File: config.mk
export PLATFORM = ihp-sg13g2
export DESIGN_NAME = mem_access_unit_flat
export DESIGN_NICKNAME = d
export VERILOG_FILES = /design/src/rtl/mem_access_unit_if.sv /design/src/rtl/mem_access_unit.sv /design/src/flat_wrapper.sv
export SDC_FILE = /design/constraint.sdc
export NUM_CORES = 1
export LEC_CHECK = 0
export ABC_CLOCK_PERIOD_IN_PS = 1200
export BUFFER_PORTS_ARGS = -buffer_cell sg13g2_buf_2
export CAP_MARGIN = 0
export CORE_UTILIZATION = 47
export CTS_CLUSTER_SIZE = 7
export DETAILED_ROUTE_END_ITERATION = 8
export HOLD_SLACK_MARGIN = 0.1
export MAX_ROUTING_LAYER = Metal4
export PLACE_DENSITY = 0.89
export SETUP_SLACK_MARGIN = 0.05
export SLEW_MARGIN = 20
export SYNTH_ARGS = -nofsm -noshare
export SYNTH_HDL_FRONTEND = slang
export SYNTH_SLANG_ARGS = --single-unit
File: constraint.sdc
create_clock -name clk -period 1.2 [get_ports clk]
set_clock_uncertainty 0.05 [all_clocks]
set_input_delay 0.18 -clock clk [delete_from_list [all_inputs] [get_ports clk]]
set_output_delay 0.18 -clock clk [all_outputs]
set_load 0.05 [all_outputs]
File: src/rtl/mem_access_unit_if.sv
`default_nettype none
// ============================================================================
// Module      : mem_access_unit_if
// Description : Data-RAM request/acknowledge bus between the MEM-stage access
//               unit (master) and the data memory (slave).
// Revision    : 1.0 - initial release
// ============================================================================
interface mem_access_unit_if #(
  parameter int ADDR_W = 32
);
  logic              dmem_req;
  logic              dmem_wr;
  logic [ADDR_W-1:0] dmem_addr;
  logic [3:0]        dmem_be;
  logic [31:0]       dmem_wdata;
  logic              dmem_ack;
  logic [31:0]       dmem_rdata;

  modport master (
    output dmem_req, dmem_wr, dmem_addr, dmem_be, dmem_wdata,
    input  dmem_ack, dmem_rdata
  );

  modport slave (
    input  dmem_req, dmem_wr, dmem_addr, dmem_be, dmem_wdata,
    output dmem_ack, dmem_rdata
  );
endinterface
`default_nettype wire

File: src/rtl/mem_access_unit.sv
`default_nettype none
// ============================================================================
// Module      : mem_access_unit
// Description : MEM-stage memory access unit. Issues the latched load/store
//               to the data RAM over a req/ack handshake, stalls the pipe
//               while the access is outstanding, formats load data and
//               presents registered write-back outputs.
//               Optional feature macro: MEM_MISALIGN_TRAP_EN (misaligned
//               halfword/word accesses trap instead of issuing).
// Revision    : 1.0 - initial release
// ============================================================================
module mem_access_unit #(
  parameter int ADDR_W  = 32,
  parameter int TIMEOUT = 255
) (
  input  wire               clk,
  input  wire               rst,
  input  wire        [31:0] mem_pc,
  input  wire        [3:0]  mem_mem_op,
  input  wire        [31:0] mem_mem_addr,
  input  wire        [31:0] mem_mem_data,
  input  wire               mem_we,
  input  wire        [4:0]  mem_write_reg,
  input  wire        [31:0] mem_write_data,
  mem_access_unit_if.master bus,
  output logic              stall_req,
  output logic       [31:0] wb_pc,
  output logic              wb_we,
  output logic       [4:0]  wb_write_reg,
  output logic       [31:0] wb_write_data,
  output logic              mem_err
);

  localparam logic [3:0] OP_LB  = 4'd1;
  localparam logic [3:0] OP_LBU = 4'd2;
  localparam logic [3:0] OP_LH  = 4'd3;
  localparam logic [3:0] OP_LHU = 4'd4;
  localparam logic [3:0] OP_LW  = 4'd5;
  localparam logic [3:0] OP_SB  = 4'd6;
  localparam logic [3:0] OP_SH  = 4'd7;
  localparam logic [3:0] OP_SW  = 4'd8;

  // The counter holds the number of completed ack-less WAIT cycles; the
  // TIMEOUT-th such cycle is the last one, so the abort fires when the count
  // is one short of TIMEOUT and the 8-bit counter never wraps.
  localparam logic [7:0] LAST_WAIT = 8'(TIMEOUT - 1);

  typedef enum logic [1:0] {
    ST_IDLE = 2'd0,
    ST_WAIT = 2'd1,
    ST_DONE = 2'd2
  } state_t;

  state_t            state_q, state_d;
  logic [7:0]        cnt_q, cnt_d;
  logic [3:0]        op_q, op_d;
  logic [1:0]        lane_q, lane_d;
  logic [ADDR_W-1:0] addr_q, addr_d;
  logic [3:0]        be_q, be_d;
  logic [31:0]       wdata_q, wdata_d;
  logic              wr_q, wr_d;
  logic [31:0]       wb_pc_q, wb_pc_d;
  logic              wb_we_q, wb_we_d;
  logic [4:0]        wb_write_reg_q, wb_write_reg_d;
  logic [31:0]       wb_write_data_q, wb_write_data_d;
  logic              mem_err_q, mem_err_d;

  logic              is_load;
  logic              is_store;
  logic              misalign;
  logic [3:0]        issue_be;
  logic [31:0]       issue_wdata;
  logic              is_load_q;
  logic [7:0]        load_byte;
  logic [15:0]       load_half;
  logic [31:0]       load_data;

  // Decode the incoming op: class, alignment and store lane placement.
  always_comb begin
    is_load     = (mem_mem_op >= OP_LB) && (mem_mem_op <= OP_LW);
    is_store    = (mem_mem_op >= OP_SB) && (mem_mem_op <= OP_SW);
    issue_be    = 4'b1111;
    issue_wdata = mem_mem_data;
    case (mem_mem_op)
      OP_SB: begin
        issue_be    = 4'b0001 << mem_mem_addr[1:0];
        issue_wdata = {4{mem_mem_data[7:0]}};
      end
      OP_SH: begin
        issue_be    = 4'b0011 << {mem_mem_addr[1], 1'b0};
        issue_wdata = {2{mem_mem_data[15:0]}};
      end
      default: ;
    endcase
`ifdef MEM_MISALIGN_TRAP_EN
    misalign = (((mem_mem_op == OP_LH) || (mem_mem_op == OP_LHU) || (mem_mem_op == OP_SH))
                && mem_mem_addr[0])
            || (((mem_mem_op == OP_LW) || (mem_mem_op == OP_SW))
                && (mem_mem_addr[1:0] != 2'b00));
`else
    misalign = 1'b0;
`endif
  end

  // Select the addressed lane of the read word and extend it per load type.
  always_comb begin
    is_load_q = (op_q >= OP_LB) && (op_q <= OP_LW);
    load_byte = 8'h00;
    case (lane_q)
      2'd0:    load_byte = bus.dmem_rdata[7:0];
      2'd1:    load_byte = bus.dmem_rdata[15:8];
      2'd2:    load_byte = bus.dmem_rdata[23:16];
      default: load_byte = bus.dmem_rdata[31:24];
    endcase
    load_half = lane_q[1] ? bus.dmem_rdata[31:16] : bus.dmem_rdata[15:0];
    load_data = bus.dmem_rdata;
    case (op_q)
      OP_LB:   load_data = {{24{load_byte[7]}}, load_byte};
      OP_LBU:  load_data = {24'd0, load_byte};
      OP_LH:   load_data = {{16{load_half[15]}}, load_half};
      OP_LHU:  load_data = {16'd0, load_half};
      default: load_data = bus.dmem_rdata;
    endcase
  end

  // Next-state, stall and write-back update for the IDLE/WAIT/DONE sequence.
  always_comb begin
    state_d         = state_q;
    cnt_d           = cnt_q;
    op_d            = op_q;
    lane_d          = lane_q;
    addr_d          = addr_q;
    be_d            = be_q;
    wdata_d         = wdata_q;
    wr_d            = wr_q;
    wb_pc_d         = wb_pc_q;
    wb_we_d         = 1'b0;      // bubble unless a result retires this edge
    wb_write_reg_d  = wb_write_reg_q;
    wb_write_data_d = wb_write_data_q;
    mem_err_d       = 1'b0;
    stall_req       = 1'b0;
    case (state_q)
      ST_IDLE: begin
        if (!(is_load || is_store)) begin
          wb_pc_d         = mem_pc;
          wb_we_d         = mem_we;
          wb_write_reg_d  = mem_write_reg;
          wb_write_data_d = mem_write_data;
        end else begin
          // Hold upstream even for a trapped access so the op is still
          // presented while its DONE cycle retires it.
          stall_req = 1'b1;
          cnt_d     = 8'd0;
          if (misalign) begin
            state_d         = ST_DONE;
            mem_err_d       = 1'b1;
            wb_pc_d         = mem_pc;
            wb_write_reg_d  = mem_write_reg;
            wb_write_data_d = mem_write_data;
          end else begin
            state_d = ST_WAIT;
            op_d    = mem_mem_op;
            lane_d  = mem_mem_addr[1:0];
            addr_d  = {mem_mem_addr[ADDR_W-1:2], 2'b00};
            be_d    = issue_be;
            wdata_d = issue_wdata;
            wr_d    = is_store;
          end
        end
      end
      ST_WAIT: begin
        stall_req = 1'b1;
        // mem_* is held stable by the stall, so it is read directly here.
        if (bus.dmem_ack) begin
          state_d         = ST_DONE;
          wb_pc_d         = mem_pc;
          wb_we_d         = is_load_q ? mem_we : 1'b0;
          wb_write_reg_d  = mem_write_reg;
          wb_write_data_d = is_load_q ? load_data : mem_write_data;
        end else if (cnt_q == LAST_WAIT) begin
          state_d         = ST_DONE;
          mem_err_d       = 1'b1;
          wb_pc_d         = mem_pc;
          wb_write_reg_d  = mem_write_reg;
          wb_write_data_d = mem_write_data;
        end else begin
          cnt_d = cnt_q + 8'd1;
        end
      end
      ST_DONE: begin
        state_d = ST_IDLE;
      end
      default: begin
        state_d = ST_IDLE;
      end
    endcase
  end

  // State, latched access and write-back registers.
  always_ff @(posedge clk) begin
    if (rst) begin
      state_q         <= ST_IDLE;
      cnt_q           <= 8'd0;
      op_q            <= 4'd0;
      lane_q          <= 2'd0;
      addr_q          <= '0;
      be_q            <= 4'd0;
      wdata_q         <= 32'd0;
      wr_q            <= 1'b0;
      wb_pc_q         <= 32'd0;
      wb_we_q         <= 1'b0;
      wb_write_reg_q  <= 5'd0;
      wb_write_data_q <= 32'd0;
      mem_err_q       <= 1'b0;
    end else begin
      state_q         <= state_d;
      cnt_q           <= cnt_d;
      op_q            <= op_d;
      lane_q          <= lane_d;
      addr_q          <= addr_d;
      be_q            <= be_d;
      wdata_q         <= wdata_d;
      wr_q            <= wr_d;
      wb_pc_q         <= wb_pc_d;
      wb_we_q         <= wb_we_d;
      wb_write_reg_q  <= wb_write_reg_d;
      wb_write_data_q <= wb_write_data_d;
      mem_err_q       <= mem_err_d;
    end
  end

  assign bus.dmem_req   = (state_q == ST_WAIT);
  assign bus.dmem_wr    = wr_q;
  assign bus.dmem_addr  = addr_q;
  assign bus.dmem_be    = be_q;
  assign bus.dmem_wdata = wdata_q;

  assign wb_pc         = wb_pc_q;
  assign wb_we         = wb_we_q;
  assign wb_write_reg  = wb_write_reg_q;
  assign wb_write_data = wb_write_data_q;
  assign mem_err       = mem_err_q;

endmodule
`default_nettype wire

File: src/flat_wrapper.sv
// flat-port wrapper written by rule: the top's interface ports become plain ports
module mem_access_unit_flat 
#(
  parameter int ADDR_W  = 32,
  parameter int TIMEOUT = 255
)
  (clk, rst, mem_pc, mem_mem_op, mem_mem_addr, mem_mem_data, mem_we, mem_write_reg, mem_write_data, stall_req, wb_pc, wb_we, wb_write_reg, wb_write_data, mem_err, bus_dmem_req, bus_dmem_wr, bus_dmem_addr, bus_dmem_be, bus_dmem_wdata, bus_dmem_ack, bus_dmem_rdata);
  mem_access_unit_if #(.ADDR_W(ADDR_W)) bus_i ();
  input  wire clk;
  input  wire rst;
  input  wire        [31:0] mem_pc;
  input  wire        [3:0] mem_mem_op;
  input  wire        [31:0] mem_mem_addr;
  input  wire        [31:0] mem_mem_data;
  input  wire mem_we;
  input  wire        [4:0] mem_write_reg;
  input  wire        [31:0] mem_write_data;
  output logic stall_req;
  output logic       [31:0] wb_pc;
  output logic wb_we;
  output logic       [4:0] wb_write_reg;
  output logic       [31:0] wb_write_data;
  output logic mem_err;
  output wire logic [$bits(bus_i.dmem_req)-1:0] bus_dmem_req;
  output wire logic [$bits(bus_i.dmem_wr)-1:0] bus_dmem_wr;
  output wire logic [$bits(bus_i.dmem_addr)-1:0] bus_dmem_addr;
  output wire logic [$bits(bus_i.dmem_be)-1:0] bus_dmem_be;
  output wire logic [$bits(bus_i.dmem_wdata)-1:0] bus_dmem_wdata;
  input wire logic [$bits(bus_i.dmem_ack)-1:0] bus_dmem_ack;
  input wire logic [$bits(bus_i.dmem_rdata)-1:0] bus_dmem_rdata;
  assign bus_dmem_req = bus_i.dmem_req;
  assign bus_dmem_wr = bus_i.dmem_wr;
  assign bus_dmem_addr = bus_i.dmem_addr;
  assign bus_dmem_be = bus_i.dmem_be;
  assign bus_dmem_wdata = bus_i.dmem_wdata;
  assign bus_i.dmem_ack = bus_dmem_ack;
  assign bus_i.dmem_rdata = bus_dmem_rdata;
  mem_access_unit #(.ADDR_W(ADDR_W), .TIMEOUT(TIMEOUT)) u_core (.clk(clk), .rst(rst), .mem_pc(mem_pc), .mem_mem_op(mem_mem_op), .mem_mem_addr(mem_mem_addr), .mem_mem_data(mem_mem_data), .mem_we(mem_we), .mem_write_reg(mem_write_reg), .mem_write_data(mem_write_data), .bus(bus_i), .stall_req(stall_req), .wb_pc(wb_pc), .wb_we(wb_we), .wb_write_reg(wb_write_reg), .wb_write_data(wb_write_data), .mem_err(mem_err));
endmodule
==> results of run 1 <==
-- how the worst max path moves through the flow --
| stage | startpoint | to | slack (ns) | cells past startpoint |
|---|---|---|---|---|
| 2_1_floorplan | u_core.cnt_q[3] | u_core.wb_write_data[10] | -0.10 | 9 |
| 3_3_place_gp | mem_mem_op[2] | u_core.wb_write_data[7] | -0.18 | 9 |
| 3_5_place_dp | mem_mem_op[2] | u_core.wb_pc[24] | -0.43 | 10 |
| 4_1_cts | u_core.cnt_q[5] | u_core.wb_write_data[3] | -0.15 | 7 |
| 5_1_grt | u_core.cnt_q[6] | u_core.wb_pc[21] | -0.34 | 9 |
| 6_report | u_core.cnt_q[6] | u_core.wb_pc[21] | -0.29 | 9 |
-- routing by layer --
metal	track usage	vias up
Metal5	-	-
Metal2	0.425	5672
Metal1	-	4970
Metal4	0.0507	0
Metal3	0.202	1389
-- metrics by stage --
step	setup TNS (ns)	worst slack [ns]	instances
floorplan	-4.20	-0.100	1079
global placement	-18.75	-0.175	1536
detailed placement	-30.65	-0.425	1537
CTS	-7.59	-0.147	1778
global route	-25.07	-0.337	1793
finish	-19.23	-0.295	1793
-- power breakdown --
part           internal [W]  total [W]  switching, W
combinational       0.00176    0.00403       0.00227
clock               0.00397    0.00597       0.00200
sequential          0.00749    0.00770      0.000205
-- critical path: cells and delay by family (launching register included) --
kind,cells,cell delay (ns)
buffers and inverters,4,0.36
AND/OR/NAND/NOR,3,0.45
flip-flops,1,0.19
AO/OA/AOI/OAI,2,0.32
-- cell usage after synthesis (all sizes together) --
| library cell | instances | area share |
|---|---|---|
| a21o | 20 | 0.017 |
| a21oi | 111 | 0.066 |
| a221oi | 32 | 0.031 |
| a22oi | 3 | 0.0021 |
| and2 | 9 | 0.0054 |
| and3 | 3 | 0.0025 |
| and4 | 1 | 0.00095 |
| buf | 98 | 0.078 |
| dfrbpq | 154 | 0.50 |
| inv | 16 | 0.0057 |
| mux2 | 31 | 0.037 |
| mux4 | 1 | 0.0025 |
| nand2 | 131 | 0.063 |
| nand2b | 22 | 0.013 |
| nand3 | 43 | 0.026 |
| nand3b | 2 | 0.0017 |
| nand4 | 43 | 0.031 |
| nor2 | 60 | 0.029 |
| nor2b | 5 | 0.0030 |
| nor3 | 12 | 0.0076 |
| nor4 | 1 | 0.00072 |
| o21ai | 98 | 0.058 |
| or2 | 1 | 0.00060 |
| or3 | 19 | 0.016 |
| or4 | 2 | 0.0019 |
| tiehi | 1 | 0.00048 |
| tielo | 1 | 0.00048 |
| xnor2 | 2 | 0.0019 |
| xor2 | 3 | 0.0029 |
-- what timing repair did --
action                     in CTS  in global routing
hold buffers                  165                  0
setup buffers                  22                 23
hold endpoints to repair      142                  0
pin swaps                      21                 88
setup endpoints to repair      84                154
gates resized for setup        41                210
-- logic make-up (layout without fill, tap and decap cells) --
logic type,Yosys count,count (layout)
and+or+nand+nor,354,354
xor gates and xnor gates,5,5
buffers and inverters,114,828
AOI/OAI and AO/OA,264,264
DFF,154,154
muxes,32,32
other,2,156
-- final cells by class --
class,instances,area [sq um]
repair buffers,757,9540
flip-flops and latches,154,7550
multi-input cells,655,7010
fillers,898,5030
clock buffers,49,1500
tie cells,156,1130
inverters,16,92.5
clock inverters,6,32.7
-- cells in the final DEF, fill, tap and decap left out, types with 5 or more instances in the layout --
cell type,instances
and2_1,8
buf_4,17
buf_8,91
tiehi,154
a221oi_1,32
a21oi_1,53
inv_1,21
o21ai_1,98
a21o_1,19
buf_1,142
mux2_1,31
or3_1,19
buf_16,38
nand2_1,81
nor2_1,46
dfrbpq_1,149
nor3_2,10
a21oi_2,58
dfrbpq_2,5
nor2_2,14
nand2_2,50
nand3_1,43
buf_2,353
nand2b_1,21
nand4_1,43
dlygate4sd3_1,165
==> flow_summary.yaml, run 1 <==
power_and_ir_drop:
  powerDensity_nw_per_um2: 659
  peakVddDrop_v: 0.0164
  cellLeakagePower_nw: 655
  power_w: 0.0177
placed_design:
  gp_congestion: 0.758
  io_buffers: 312
  dpl.hpwl_mm: 35.0
  placed_cell_area_sq_um: 20600
route:
  detail-route-antenna-nets: 0
  drt_iter0_drc: 1176
  wl_metal2_mm: 32.0
  vias_per_cell: 6.71
  drc: 0
  wirelength_mm: 68.3
  vias: 12000
  first_pass_iters: 5
  wl_metal3_mm: 23.6
  route.metal4.wl_mm: 12.7
  wl_per_cell_microns: 38.1
  top_layer: "Metal4"
floorplan:
  num_rows: 47
  die_area_sq_um: 46200
  taps: 0
  core_sq_um: 31900
  start_util: 0.477
  die_x_microns: 215
  io_pins: 315
  die_height_microns: 215
run_status:
  status: "complete, but fails checks"
  violations: "fanout limit, setup timing"
synth:
  ys_ff_latch: 154
  synth_cells: 925
  synth.distinct_cells: 36
  synthXorXnorAreaFrac: 0.00477
  syn_area_per_cell_sq_um: 16.5
  yosys.area_share.simple: 0.201
  synth-compound-area-share: 0.174
  ys_warn_count: 1
  syn_area_sq_um: 15200
  synth_mux_area_frac: 0.0395
  synth_comb_area_leader: "simple AND/OR/NAND/NOR gates"
  yosysSeqAreaShare: 0.496
timing:
  finalHoldViolCount: 0
  max_slew.worst_pin.slew_ns: 0.268
  fanout_violations: 1
  holdWs_ns: 0.147
  grt_setup_unrepaired: "true"
  drv_slew: 0
  final.period_utilization: 1.25
  setup_slack_ns: -0.295
  maxSlewHeadroom: 0.893
  setup_viol: 125
  clock.fmax_mhz: 669
  layout_min_cycle_time_ns: 1.49
clock_tree:
  htree_levels: 5
  insertion_delay_ns: 0.37
  cts_buffer_depth: 3
  root_buffer: "buf_8"
  clk_pin_slew_ns: 0.03
  cts_buffers: 49
  cts_tree: "built"
  cts_sinks: 154
setup_path:
  arrival_ns: 1.68
  r2r_end: "u_core.wb_pc[21]"
  start_kind: "flip-flop"
  worstRegToRegCells: 9
  critPathCaptureType: "flip-flop"
  cp.required_ns: 1.38
  reg2reg_from: "u_core.cnt_q[6]"
  worst-path-max-fanout: 8
  reg2reg_setup_slack_ns: -0.29
  cpMostUsedCell: "buf_8"
  critPathSlowestCell: "or4_1"
  critPathKind: "reg2reg"
  cpPeakStageDelay_ns: 0.22
  cp_cell_sequence: "nand4_1 -> or4_1 -> a21o_2 -> buf_2 -> buf_8 -> buf_16 -> buf_8 -> nand3_1 -> a21oi_1"
cells_and_area:
  final_core_util: 0.842
  fin_area_sq_um: 26900
  diodes: 0
  nNetsFinal: 1962
  drive_gt1_frac: 0.359
  syn_to_final_growth_pct: 76.5
global_routing:
  grt_max_degree: 17
  antenna_found_initial: 0
  grt_overflow: 0
  grt_pass1_wl_mm: 83.4
  first_global_vias: 10800
  track_usage: 0.224
hold_path:
  min_to: "u_core.wb_write_data[15]"
  hold_class: "in2reg"
  hold_depth: 4
  hold_path_startpoint: "bus_dmem_rdata[15]"
run:
  maxCapViolCount: 0
Power figures use the tool's default switching activity.
==> run 2, diff against run 1 <==
- GPL_TIMING_DRIVEN: not set -> 0
==> run 2 against run 1 <==
Against the previous run: the flow still finishes with violations (fanout limit, setup timing); design area rose by 3.4%; sequential share of layout area down 0.91 points; total power rose by 3.4%; maximum frequency decreased by 10%; setup slack worse by 0.17 ns; critical path depth rose by 2.
==> flow_summary.yaml, run 2 (same netlist as run 1, synthesis figures left out) <==
clock_tree:
  root_buffer: "buf_8"
  insertion_delay_ns: 0.38
  cts_buffer_depth: 3
  cts_buffers: 49
  htree_levels: 5
  clk_pin_slew_ns: 0.04
  cts_sinks: 154
  cts_tree: "built"
route:
  wirelength_mm: 75.7
  drc: 0
  vias: 12600
  vias_per_cell: 7.13
  detail-route-antenna-nets: 0
  first_pass_iters: 7
  wl_per_cell_microns: 43.0
  drt_iter0_drc: 1645
cells_and_area:
  fillers: 773
  drive_gt1_frac: 0.374
  diodes: 0
  nNetsFinal: 1929
  layout_common_cells: "buf_2, dlygate4sd3_1, tiehi"
  final_cells: 1761
  multi_input_area_sq_um: 7050
  syn_to_final_growth_pct: 82.5
  regArea_sq_um: 7560
  layout_commonest_cell: "buf_2"
global_routing:
  track_usage: 0.247
  antenna_found_initial: 0
  grt_max_degree: 17
  grt_overflow: 0
  grt_pass1_wl_mm: 91.4
  first_global_vias: 11200
setup_path:
  worst-path-max-fanout: 8
  cp_cell_sequence: "nor2_2 -> buf_8 -> buf_1 -> nand2b_1 -> buf_8 -> buf_16 -> buf_16 -> buf_8 -> buf_1 -> a21o_1 -> o21ai_1"
  cp.buffers_inverters: 7
  critPathKind: "reg2reg"
  cpPeakStageDelay_ns: 0.20
  arrival_ns: 1.82
  cpMostUsedCell: "buf_8"
  cp.required_ns: 1.36
  critPathCaptureType: "flip-flop"
  start_kind: "flip-flop"
  critPathSlowestCell: "o21ai_1"
  crit_family: "buffers and inverters"
timing:
  final.period_utilization: 1.39
  maxSlewHeadroom: 0.841
  grt_setup_unrepaired: "true"
  layout_min_cycle_time_ns: 1.67
  fanout_violations: 1
  setup_slack_ns: -0.465
  clock.fmax_mhz: 601
  max_slew.worst_pin.slew_ns: 0.397
  finalHoldViolCount: 0
  setup_viol: 151
  drv_slew: 0
floorplan:
  die_height_microns: 215
  die_x_microns: 215
  core_sq_um: 31900
  start_util: 0.477
  die_area_sq_um: 46200
  io_pins: 315
  taps: 0
  num_rows: 47
hold_path:
  hold_class: "in2reg"
run_status:
  status: "complete, but fails checks"
  violations: "fanout limit, setup timing"
power_and_ir_drop:
  cellLeakagePower_nw: 638
  peakVddDrop_v: 0.00973
  power_w: 0.0183
  powerDensity_nw_per_um2: 659
placed_design:
  dpl.hpwl_mm: 37.3
  gp_congestion: 0.762
  dpl.cell_count: 1472
  io_buffers: 311
run:
  maxCapViolCount: 0
run 2: repair_timing:
item	4_1_cts	5_1_grt
gates cloned	0	0
hold endpoints to repair	143	1
endpoints found under the setup margin	148	154
resized for setup	215	177
setup buffers	37	33
hold buffers	170	1
pin swaps	67	100
run 2: worst paths after layout:
| check | from | endpoint | slack, ns | cells after the start |
|---|---|---|---|---|
| min reg2reg | u_core.bus.dmem_wdata[27] | u_core.bus.dmem_wdata[27] | 0.26 | 2 |
| max reg2reg | u_core.state_q[0] | u_core.wb_write_data[2] | -0.47 | 11 |
| max | u_core.state_q[0] | u_core.wb_write_data[2] | -0.47 | 11 |
| min | rst | u_core.bus.dmem_wdata[15] | 0.18 | 3 |
run 2: area by class of cell:
class	instances	area share
plain buffers	91	0.0600
flip-flops and latches	154	0.272
multi-input cells	655	0.254
tie cells	156	0.0408
inverters	16	0.00359
clock inverters	6	0.00118
repair buffers	633	0.314
clock buffers	50	0.0544
run 2: stage by stage:
| step | TNS [ns] | hold WS (ns) | area (sq um) | worst slack (ns) | util |
|---|---|---|---|---|---|
| 2_1_floorplan | -4.20 | 0.191 | 16600 | -0.100 | - |
| 3_3_place_gp | -33.58 | 0.228 | 19400 | -0.343 | 0.609 |
| 3_5_place_dp | -100.35 | 0.233 | 20000 | -0.972 | 0.627 |
| 4_1_cts | -22.90 | 0.103 | 26200 | -0.359 | 0.822 |
| 5_1_grt | -43.09 | 0.168 | 27800 | -0.508 | 0.871 |
| 6_report | -35.84 | 0.179 | 27800 | -0.465 | 0.871 |
run 2: worst min-delay path, delay by kind of cell:
family                 cells  cell delay (ns)
buffers and inverters      2             0.29
AOI/OAI and AO/OA          1             0.06
run 2: report_power, final:
part,internal [W],switching (W)
Combinational,0.00205,0.00247
Clock,0.00398,0.00208
Sequential,0.00749,0.000210
run 2: layer usage:
metal / GRT usage / vias to the layer above / wire [microns]
Metal5: - / - / 0
Metal4: 0.0461 / 0 / 14800
Metal3: 0.232 / 1586 / 27200
Metal2: 0.468 / 6054 / 33700
Metal1: - / 4911 / -
==> run 3, diff against run 2 <==
- PLACE_DENSITY: 0.89 -> 0.79
==> run 3 against run 2 <==
Against the previous run: the run still ends with fanout limit, setup timing unresolved; highest routed layer unchanged; global-route usage down 0.54 points; die area stayed put; largest power group unchanged; largest cell class unchanged; clock power about the same.
==> flow_summary.yaml, run 3 (same netlist as run 1, synthesis figures left out) <==
power_and_ir_drop:
  switchingPower_w: 0.00468
  swShare: 0.256
  powerDensity_nw_per_um2: 653
  intPower_w: 0.0136
  power_frac_seq: 0.421
  peakVddDrop_v: 0.0124
  cellLeakagePower_nw: 613
  power_frac_comb: 0.249
  clkPwrFrac: 0.330
run_status:
  status: "complete, but fails checks"
  violations: "fanout limit, setup timing"
placed_design:
  io_buffers: 311
  gp_congestion: 0.752
  dpl.hpwl_mm: 37.0
floorplan:
  num_rows: 47
  die_area_sq_um: 46200
  core_sq_um: 31900
  die_height_microns: 215
  die_x_microns: 215
  taps: 0
  io_pins: 315
  start_util: 0.477
timing:
  grt_setup_unrepaired: "true"
  holdWs_ns: 0.149
  fanout_violations: 1
  setup_slack_ns: -0.479
  maxSlewHeadroom: 0.844
  layout_min_cycle_time_ns: 1.68
  max_slew.worst_pin.slew_ns: 0.391
  final.period_utilization: 1.40
  clock.fmax_mhz: 596
  drv_slew: 0
  setup_viol: 150
  finalHoldViolCount: 0
cells_and_area:
  multi_input_area_sq_um: 7090
  drive_gt1_frac: 0.386
  final_core_util: 0.878
  diodes: 0
  nNetsFinal: 1946
  regArea_sq_um: 7560
  syn_to_final_growth_pct: 84.1
  layout_common_cells: "buf_2, dlygate4sd3_1, tiehi"
  fillers: 831
  layout_commonest_cell: "buf_2"
hold_path:
  hold_path_startpoint: "bus_dmem_rdata[7]"
  hold_depth: 4
  min_to: "u_core.wb_write_data[7]"
  hold_class: "in2reg"
global_routing:
  grt_pass1_wl_mm: 89.7
  grt_max_degree: 17
  grt_overflow: 0
  antenna_found_initial: 0
  first_global_vias: 11000
  track_usage: 0.242
setup_path:
  cp.required_ns: 1.40
  worst-path-max-fanout: 8
  critPathCaptureType: "flip-flop"
  arrival_ns: 1.88
  reg2reg_from: "u_core.cnt_q[6]"
  critPathKind: "reg2reg"
  start_kind: "flip-flop"
  reg2reg_setup_slack_ns: -0.48
  worstRegToRegCells: 12
  r2r_end: "u_core.wb_pc[13]"
clock_tree:
  cts_sinks: 154
  cts_tree: "built"
  clk_pin_slew_ns: 0.03
  cts_buffers: 49
  cts_buffer_depth: 3
  htree_levels: 5
  root_buffer: "buf_8"
  insertion_delay_ns: 0.38
route:
  detail-route-antenna-nets: 0
  drc: 0
  wirelength_mm: 71.3
  vias_per_cell: 6.89
  drt_iter0_drc: 1500
  first_pass_iters: 5
  wl_per_cell_microns: 40.1
  vias: 12300
run:
  maxCapViolCount: 0
run 3: what timing repair did:
action,in CTS,in global routing
hold endpoints to repair,142,0
pin swaps,99,74
setup endpoints to repair,148,155
hold buffers,171,0
setup buffers,107,34
gates resized for setup,301,123
gates cloned,0,0
run 3: how the worst max path moves through the flow:
stage | startpoint | to | cells after the start
after floorplan | u_core.cnt_q[3] | u_core.wb_write_data[10] | 9
after global placement | mem_mem_op[2] | stall_req | 9
after detailed placement | mem_mem_op[2] | u_core.wb_write_data[0] | 11
after CTS | u_core.cnt_q[6] | u_core.wb_write_data[15] | 11
after global routing | u_core.op_q[1] | u_core.wb_write_data[10] | 10
final | u_core.cnt_q[6] | u_core.wb_pc[13] | 12
run 3: worst max-delay path, stage by stage, from the launching register on:
cell and delay [ns]:
dfrbpq_2 0.19, nand4_1 0.17, or4_1 0.24, buf_8 0.10, a21o_1 0.14, buf_8 0.10, buf_16 0.07, buf_16 0.08
buf_2 0.09, buf_16 0.08, buf_16 0.07, nand3_1 0.08, a21oi_2 0.09
run 3: final cells by class:
cell class	instances	share of cell area
timing repair buffer	650	0.317
sequential	154	0.270
clock buffer	50	0.0540
multi-input combinational	655	0.253
clock inverter	6	0.00117
buffer	91	0.0611
tie	156	0.0404
inverter	16	0.00330
run 3: metal layers:
metal   share of wire  up-vias  GRT usage  wire length, microns
Metal3           0.37     1358      0.230                 26200
Metal5              0        -          -                     0
Metal1              -     4953          -                     -
Metal2           0.47     5940      0.465                 33200
Metal4           0.17        0     0.0332                 11900
run 3: power groups by stage:
stage | Combinational, W | Clock (W) | Sequential, W
CTS | 0.00397 | 0.00581 | 0.00765
floorplan | 0.00117 | 0 | 0.00831
global placement | 0.00267 | 0 | 0.00767
finish | 0.00456 | 0.00603 | 0.00770
global route | 0.00471 | 0.00625 | 0.00771
detailed placement | 0.00283 | 0 | 0.00769
run 3: stage by stage:
step	instance area (sq um)	TNS, ns	worst slack [ns]	cells	total power (W)
3_5_place_dp	20000	-103.08	-0.978	1472	0.0105
2_1_floorplan	16600	-4.20	-0.100	1079	0.00948
4_1_cts	27200	-26.97	-0.342	1760	0.0174
3_3_place_gp	19400	-43.24	-0.391	1390	0.0103
5_1_grt	28000	-44.70	-0.533	1778	0.0187
6_report	28000	-39.20	-0.479	1778	0.0183
